[config.mk]
export PLATFORM = ihp-sg13g2
export DESIGN_NAME = spram_ctrl
export DESIGN_NICKNAME = d
export VERILOG_FILES = /design/src/rtl/spram_ctrl.sv
export SDC_FILE = /design/constraint.sdc
export NUM_CORES = 1
export LEC_CHECK = 0
export BUFFER_PORTS_ARGS = -buffer_cell sg13g2_buf_2
export CELL_PAD_IN_SITES_DETAIL_PLACEMENT = 1
export CELL_PAD_IN_SITES_GLOBAL_PLACEMENT = 2
export CORE_MARGIN = 20
export CORE_UTILIZATION = 37
export CTS_CLUSTER_DIAMETER = 50
export CTS_CLUSTER_SIZE = 6
export DETAILED_ROUTE_END_ITERATION = 6
export GPL_TIMING_DRIVEN = 0
export PLACE_DENSITY_LB_ADDON = 0.2
export SYNTH_ARGS = -nofsm -noshare
export SYNTH_HDL_FRONTEND = slang
export SYNTH_SLANG_ARGS = --single-unit
[constraint.sdc]
create_clock -name clk -period 1.85 [get_ports clk]
set_input_delay 0.0925 -clock clk [delete_from_list [all_inputs] [get_ports clk]]
set_output_delay 0.0925 -clock clk [all_outputs]
set_load 0.03 [all_outputs]
[src/rtl/spram_ctrl.sv]
// spram_ctrl: initiator-side controller for a single-port block RAM.
// Converts a valid/ready request stream into RAM accesses. Read data returns
// through a 2-entry response buffer with valid/ready back-pressure. An optional
// zero-fill sweep runs over the whole RAM after reset.
module spram_ctrl #(
    parameter int A   = 6,
    parameter int D   = 32,
    parameter bit CLR = 1'b1
) (
    input  logic         clk,
    input  logic         rst,
    input  logic         req_valid,
    output logic         req_ready,
    input  logic         req_wnr,
    input  logic [A-1:0] req_addr,
    input  logic [D-1:0] req_wdata,
    output logic         resp_valid,
    input  logic         resp_ready,
    output logic [D-1:0] resp_rdata,
    output logic         busy,
    output logic         mem_en,
    output logic         mem_wnr,
    output logic [A-1:0] mem_addr,
    output logic [D-1:0] mem_wdata,
    input  logic [D-1:0] mem_rdata
);

    typedef enum logic {
        ST_INIT = 1'b0,
        ST_RUN  = 1'b1
    } state_t;

    localparam logic [A-1:0] CNT_ONE  = {{(A-1){1'b0}}, 1'b1};
    localparam logic [A-1:0] CNT_LAST = {A{1'b1}};

    state_t       state;
    logic [A-1:0] clr_cnt;
    logic         busy_q;

    // A read was issued last cycle; mem_rdata is meaningful this cycle only.
    logic         inflight;

    // Response buffer: two entries, head pointer, tail pointer, occupancy.
    logic [D-1:0] buf_q [2];
    logic         rd_ptr;
    logic         wr_ptr;
    logic [1:0]   count;

    logic         in_run;
    logic         in_init;
    logic         push;
    logic         pop;
    logic [2:0]   used;
    logic         credit_ok;
    logic         accept;
    logic         rd_accept;

    // Gating with rst keeps every output quiet while reset is held, even
    // though the state register already holds its post-reset value.
    assign in_run  = rst && (state == ST_RUN);
    assign in_init = rst && (state == ST_INIT);

    assign resp_valid = (count != 2'd0);
    assign resp_rdata = buf_q[rd_ptr];
    assign pop        = resp_valid && resp_ready;
    assign push       = inflight;

    // Read slots committed after this cycle's pop. Two slots exist (one read in
    // the RAM pipe, buffer entries), so a new read needs fewer than two in use.
    // pop can only be high when count >= 1, so this never underflows.
    assign used      = {2'b00, inflight} + {1'b0, count} - {2'b00, pop};
    assign credit_ok = (used < 3'd2);

    // Writes never produce a response, so they bypass the credit check.
    assign req_ready = in_run && (req_wnr || credit_ok);
    assign accept    = req_valid && req_ready;
    assign rd_accept = accept && !req_wnr;

    assign busy = busy_q;

    // RAM port mux: the sweep owns the port in INIT; accepted requests pass
    // through in RUN; otherwise every RAM input is held at zero.
    always_comb begin
        mem_en    = 1'b0;
        mem_wnr   = 1'b0;
        mem_addr  = '0;
        mem_wdata = '0;
        if (in_init) begin
            mem_en   = 1'b1;
            mem_wnr  = 1'b1;
            mem_addr = clr_cnt;
        end else if (accept) begin
            mem_en    = 1'b1;
            mem_wnr   = req_wnr;
            mem_addr  = req_addr;
            mem_wdata = req_wdata;
        end
    end

    // Control FSM: zero-fill sweep over every address, then RUN until reset.
    always_ff @(posedge clk or negedge rst) begin
        if (!rst) begin
            state   <= CLR ? ST_INIT : ST_RUN;
            clr_cnt <= '0;
            busy_q  <= CLR;
        end else begin
            case (state)
                ST_INIT: begin
                    clr_cnt <= clr_cnt + CNT_ONE;
                    if (clr_cnt == CNT_LAST) begin
                        state  <= ST_RUN;
                        busy_q <= 1'b0;
                    end
                end
                default: begin
                    state <= ST_RUN;
                end
            endcase
        end
    end

    // Track the read sitting in the RAM pipeline so its data is captured next cycle.
    always_ff @(posedge clk or negedge rst) begin
        if (!rst) begin
            inflight <= 1'b0;
        end else begin
            inflight <= rd_accept;
        end
    end

    // Response buffer: capture RAM data one cycle after a read, release on handshake.
    always_ff @(posedge clk or negedge rst) begin
        if (!rst) begin
            buf_q[0] <= '0;
            buf_q[1] <= '0;
            rd_ptr   <= 1'b0;
            wr_ptr   <= 1'b0;
            count    <= 2'd0;
        end else begin
            if (push) begin
                buf_q[wr_ptr] <= mem_rdata;
                wr_ptr        <= ~wr_ptr;
            end
            if (pop) begin
                rd_ptr <= ~rd_ptr;
            end
            case ({push, pop})
                2'b10:   count <= count + 2'd1;
                2'b01:   count <= count - 2'd1;
                default: count <= count;
            endcase
        end
    end

endmodule

# Word-level counts from Yosys, hierarchy flattened
# Index checks and enable logic that the tools add are counted.
totals:
  ff_bits: 77
  input_bits: 75
  output_inout_bits: 75
  elab_cells: 55
classes:
  n_addsub: 5
  order_cmp: 4
  n_eq_ne: 3
  mux: 17
  bitwise: 5
  n_reduce_logical: 12
ops:
  columns: ["operator", "n"]
  rows:
  - ["$mux W32", 6]
  - ["$bwmux W64", 1]
  - ["$demux W32 S1", 1]
  - ["$mux W6", 2]
  - ["$logic_and A1 B1 Y1", 7]
  - ["$add A6 B1 Y6 const B", 1]
  - ["$eq A6 B6 Y1 const B", 1]
  - ["$mux W1", 6]
  - ["$ge A2 B2 Y1 const B", 2]
  - ["$not A1 Y2", 2]
  - ["$pmux W2 S2", 1]
  - ["$reduce_bool A2 Y1", 2]
  - ["$add A1 B2 Y3", 1]
  - ["$lt A3 B2 Y1 const B", 1]
  - ["$not A1 Y1", 3]
  - ["$sub A3 B1 Y3", 1]
  - ["$add A2 B1 Y2 const B", 1]
  - ["$eq A2 B1 Y1 const B", 1]
  - ["$eq A2 B2 Y1 const B", 1]
  - ["$lt A2 B1 Y1 const B", 1]
  - ["$reduce_and A2 Y1", 1]
  - ["$sub A2 B1 Y2 const B", 1]
  - ["$logic_not A1 Y1", 1]
  - ["$logic_or A1 B1 Y1", 1]

# Logic depth before layout (Yosys ltp)
depth:
  word_depth: 9
  mapped_depth: 6
  ltp_nobuf: 4

# Least setup slack after synthesis
# OpenSTA, ideal clock, no wires.
synth_timing:
  path_type: "reg2out"
  from: "register inflight"
  to: "output mem_addr[1]"
  arrival_time_ps: 954
  t_required_ps: 1757
  setup_slack_ps: 803
  stages_incl_launch_ff: 5
  cell_sequence: "dfrbpq_1 > nor2b_2 > o21ai_1 > nand3_1 > o21ai_1"
synth_between:
  elab_chain_len: 8
synth_rtl:
  columns: ["element", "line_no", "text"]
  rows:
  - ["start, declared", "41", "logic inflight;"]
  - ["start signal, assigned", "127", "inflight <= rd_accept;"]
  - ["$add A1 B2 Y3", "71", "assign used = {2'b00, inflight} + {1'b0, count} - {2'b00, pop};"]
  - ["$sub A3 B1 Y3", "71", null]
  - ["$lt A3 B2 Y1", "72", "assign credit_ok = (used < 3'd2);"]
  - ["$logic_or A1 B1 Y1", "75", "assign req_ready = in_run && (req_wnr || credit_ok);"]
  - ["$logic_and A1 B1 Y1", "75", null]
  - ["$logic_and A1 B1 Y1", "76", "assign accept = req_valid && req_ready;"]
  - ["$mux W6", "92", "end else if (accept) begin"]
  - ["$mux W6", "88", "if (in_init) begin"]
  - ["end, declared", "23", "output logic [A-1:0] mem_addr,"]
# No other way between the ends.

# Final worst setup path
layout_timing:
  from: "register inflight"
  to: "output mem_wdata[10]"
layout_between:
  elab_chain_len: 8
layout_rtl:
  columns: ["element", "line_no", "text"]
  rows:
  - ["$add A1 B2 Y3", "71", null]
  - ["$sub A3 B1 Y3", "71", null]
  - ["$lt A3 B2 Y1", "72", null]
  - ["$logic_or A1 B1 Y1", "75", null]
  - ["$logic_and A1 B1 Y1", "75", null]
  - ["$logic_and A1 B1 Y1", "76", null]
  - ["$mux W32", "92", null]
  - ["$mux W32", "88", null]
  - ["end, declared", "24", "output logic [D-1:0] mem_wdata,"]
# No other way between the ends.

==> impl_metrics.json <==
{
  "route.antenna.remaining_nets": 0,
  "initial_antenna_violation_count": 0,
  "placed_area_um2": 8170,
  "area.growth.synth_to_final_pct": 37.9,
  "initial_utilization": 0.386,
  "fin_total_pwr_mw": 3.75,
  "syn-mean-instance-area_um2": 23.2,
  "number_of_standard_cells_in_the_layout_taps_in_and_fillers_out": 515,
  "num_tap_cells": 0,
  "yosys.cell_types.count": 24,
  "critical-path-slowest-cell": "dfrbpq_1",
  "synth-warning-count": 1,
  "final_critical_path_setup_slack_ns": 0.177,
  "max_clock_freq_mhz": 598,
  "track_usage": 0.0705,
  "cp_num_buf_inv": 4,
  "startpoint_type": "flop",
  "synth_area_um2": 6620,
  "timing.critical_path.mode_cell": "buf_8",
  "place.detailed.instances": 461,
  "synth_sequential_area_ratio": 0.570,
  "tritoncts.num_buffers": 17,
  "routed_via_count": 2748,
  "rsz_0062_raised_after_global_routing": "false",
  "avgViaCountPerCell": 5.34,
  "synth.most_common_cell": "mux2_1",
  "yosys.area.top_type": "dfrbpq_1",
  "cts_max_level": 4,
  "cts-root-to-sink-buffers": 2,
  "cts.sink_count": 77,
  "die_height_um": 174,
  "crit_path_max_fanout": 8,
  "failing_checks": "max-fanout violations",
  "critical_path_required_ns": 1.76,
  "number_of_max_fanout_violations_in_the_final_report": 1,
  "clk_latency_ns": 0.33,
  "drc": 0,
  "final-setup-viol-count": 0,
  "tritoncts": "done",
  "synth_common_cells": "mux2_1, dfrbpq_1, and2_1",
  "critical_path_arrival_ns": 1.58,
  "status": "complete, but fails checks",
  "crit_path_end_kind": "primary output",
  "muxShareOfSynthArea": 0.266,
  "number_of_global_route_vias_before_repair": 3273,
  "detail_route.iter0.violations": 57,
  "detailedPlace.worstSlack_ns": 0.507,
  "timing.max_cap.violations": 0,
  "worst_pin_slew_ns": 0.304,
  "cts_hold_buf": 34,
  "final-max-slew-violation-count": 0,
  "cts_repair_resize_count": 0,
  "area_fraction_of_the_dominant_cell_type_after_synthesis": 0.570,
  "final_layout_size_suffix_gt1_frac": 0.338,
  "clock-root-buffer": "buf_4",
  "synth_compound_area_frac": 0.0189,
  "final_nets": 589,
  "cell_class_contributing_the_biggest_share_of_worst_path_delay": "simple AND/OR/NAND/NOR gates",
  "drt_first_pass_iters": 4,
  "postCtsSetupBuffers": 0,
  "syn-num-nets": 360,
  "syn_inst": 285,
  "grt_start_max_net_pins": 17,
  "min_period_over_period": 0.904,
  "gp_congestion": 0.626,
  "synth_comb_area_leader": "multiplexers",
  "clk_transition_reported_paths_ns": 0.03,
  "leading_register_cell_type_out_of_synthesis": "dfrbpq_1",
  "simple_gate_area_share_of_the_yosys_netlist": 0.0945,
  "worst_hold_slack_across_all_endpoints_ns": 0.145,
  "synth_xor_xnor_area_share": 0.0197,
  "placementRows": 34,
  "layout.filler_cells": 1078,
  "grt_first_pass_wirelength_um": 23600,
  "synth_top_cells_by_area": "dfrbpq_1, mux2_1, and2_1",
  "power_density_nw_per_um2": 410,
  "chipWidth_um": 174,
  "antenna_cells_inserted": 0,
  "dp.final_hpwl_um": 12400,
  "postLayoutCoreUtil": 0.533,
  "route.final.wire_length_um": 15600,
  "stdcell_area_um2": 9130,
  "vdd_ir_drop_max_uv": 2720,
  "path_class": "flop to primary output",
  "portBuffers": 149,
  "worst_path_cell_chain": "nor2b_2 > o21ai_1 > and4_1 > buf_8 > buf_8 > buf_1 > and2_1 > buf_2",
  "fin_setup_tns_ns": 0,
  "min_delay_worst_type": "input pin to asynchronous set/reset pin",
  "worst_path_largest_cell_delay_ns": 0.23,
  "pin_count": 150,
  "final.setup_skew_ns": 0.00464,
  "cellLeakagePower_nw": 531,
  "timing_hold_violations_final": 0,
  "average_routed_wire_per_standard_cell_um": 30.3,
  "floorplan.die_area_um2": 30200,
  "postSynthRegisterBits": 77,
  "grt_total_ovfl": 0,
  "relSlewSlack": 0.879,
  "core_um2": 17100,
  "period_needed_ns": 1.67
}
final timing paths:
check,cells past startpoint,slack [ns],to,start
setup / recovery,8,0.18,mem_wdata[10],inflight$_DFF_PN0_
hold / removal,2,0.15,rd_ptr$_DFFE_PN0P_,rst
setup reg to reg,5,0.64,buf_q[51]$_DFFE_PN0P_,inflight$_DFF_PN0_
hold reg to reg,1,0.28,wr_ptr$_DFFE_PN0P_,wr_ptr$_DFFE_PN0P_
max in group asynchronous,4,1.17,buf_q[27]$_DFFE_PN0P_,rst
min in group clk,5,0.19,inflight$_DFF_PN0_,req_valid
report_power, final:
group | switching [mW] | internal, mW | total (mW)
Sequential | 0.0115 | 2.26 | 2.27
Combinational | 0.186 | 0.201 | 0.387
Clock | 0.439 | 0.656 | 1.10
per-layer routing:
| metal | wire length, um | track usage | up-vias |
|---|---|---|---|
| Metal1 | - | - | 1506 |
| Metal2 | 7910 | 0.164 | 1230 |
| Metal3 | 7600 | 0.122 | 12 |
| Metal4 | 76 | 0 | 0 |
| Metal5 | 0 | 0 | - |
cell usage in the layout, fill, tap and decap left out, drive strengths merged, types with 2 or more instances in the layout:
cell type and instances:
inv 7, o21ai 6, xor2 2, buf 209, a21o 3, xnor2 7
and4 2, nor2b 5, dlygate4sd3 34, and2 35, mux2 97, dfrbpq 77
nand2 13, nor2 3, nand3 7, a21oi 2
final cells by class:
type	instances	area (um2)	area share
Inverter	4	21.8	0.00238
Clock buffer	17	392	0.0429
Sequential cell	77	3770	0.413
Multi-Input combinational cell	188	2640	0.289
Buffer	16	187	0.0205
Timing Repair Buffer	210	2100	0.230
Clock inverter	3	16.3	0.00179
logic make-up after synthesis:
kind of cell	count (synthesis)
mux	97
flops	77
simple gates	70
buf+inv	20
compound gates	12
xor+xnor	9
state kept, by name, indices dropped and copies added, names as in the netlist:
| signal | cells |
|---|---|
| buf_q | 64 |
| busy | 1 |
| clr_cnt | 6 |
| count | 2 |
| inflight | 1 |
| rd_ptr | 1 |
| state | 1 |
| wr_ptr | 1 |
(Power assumes the default switching activity.)
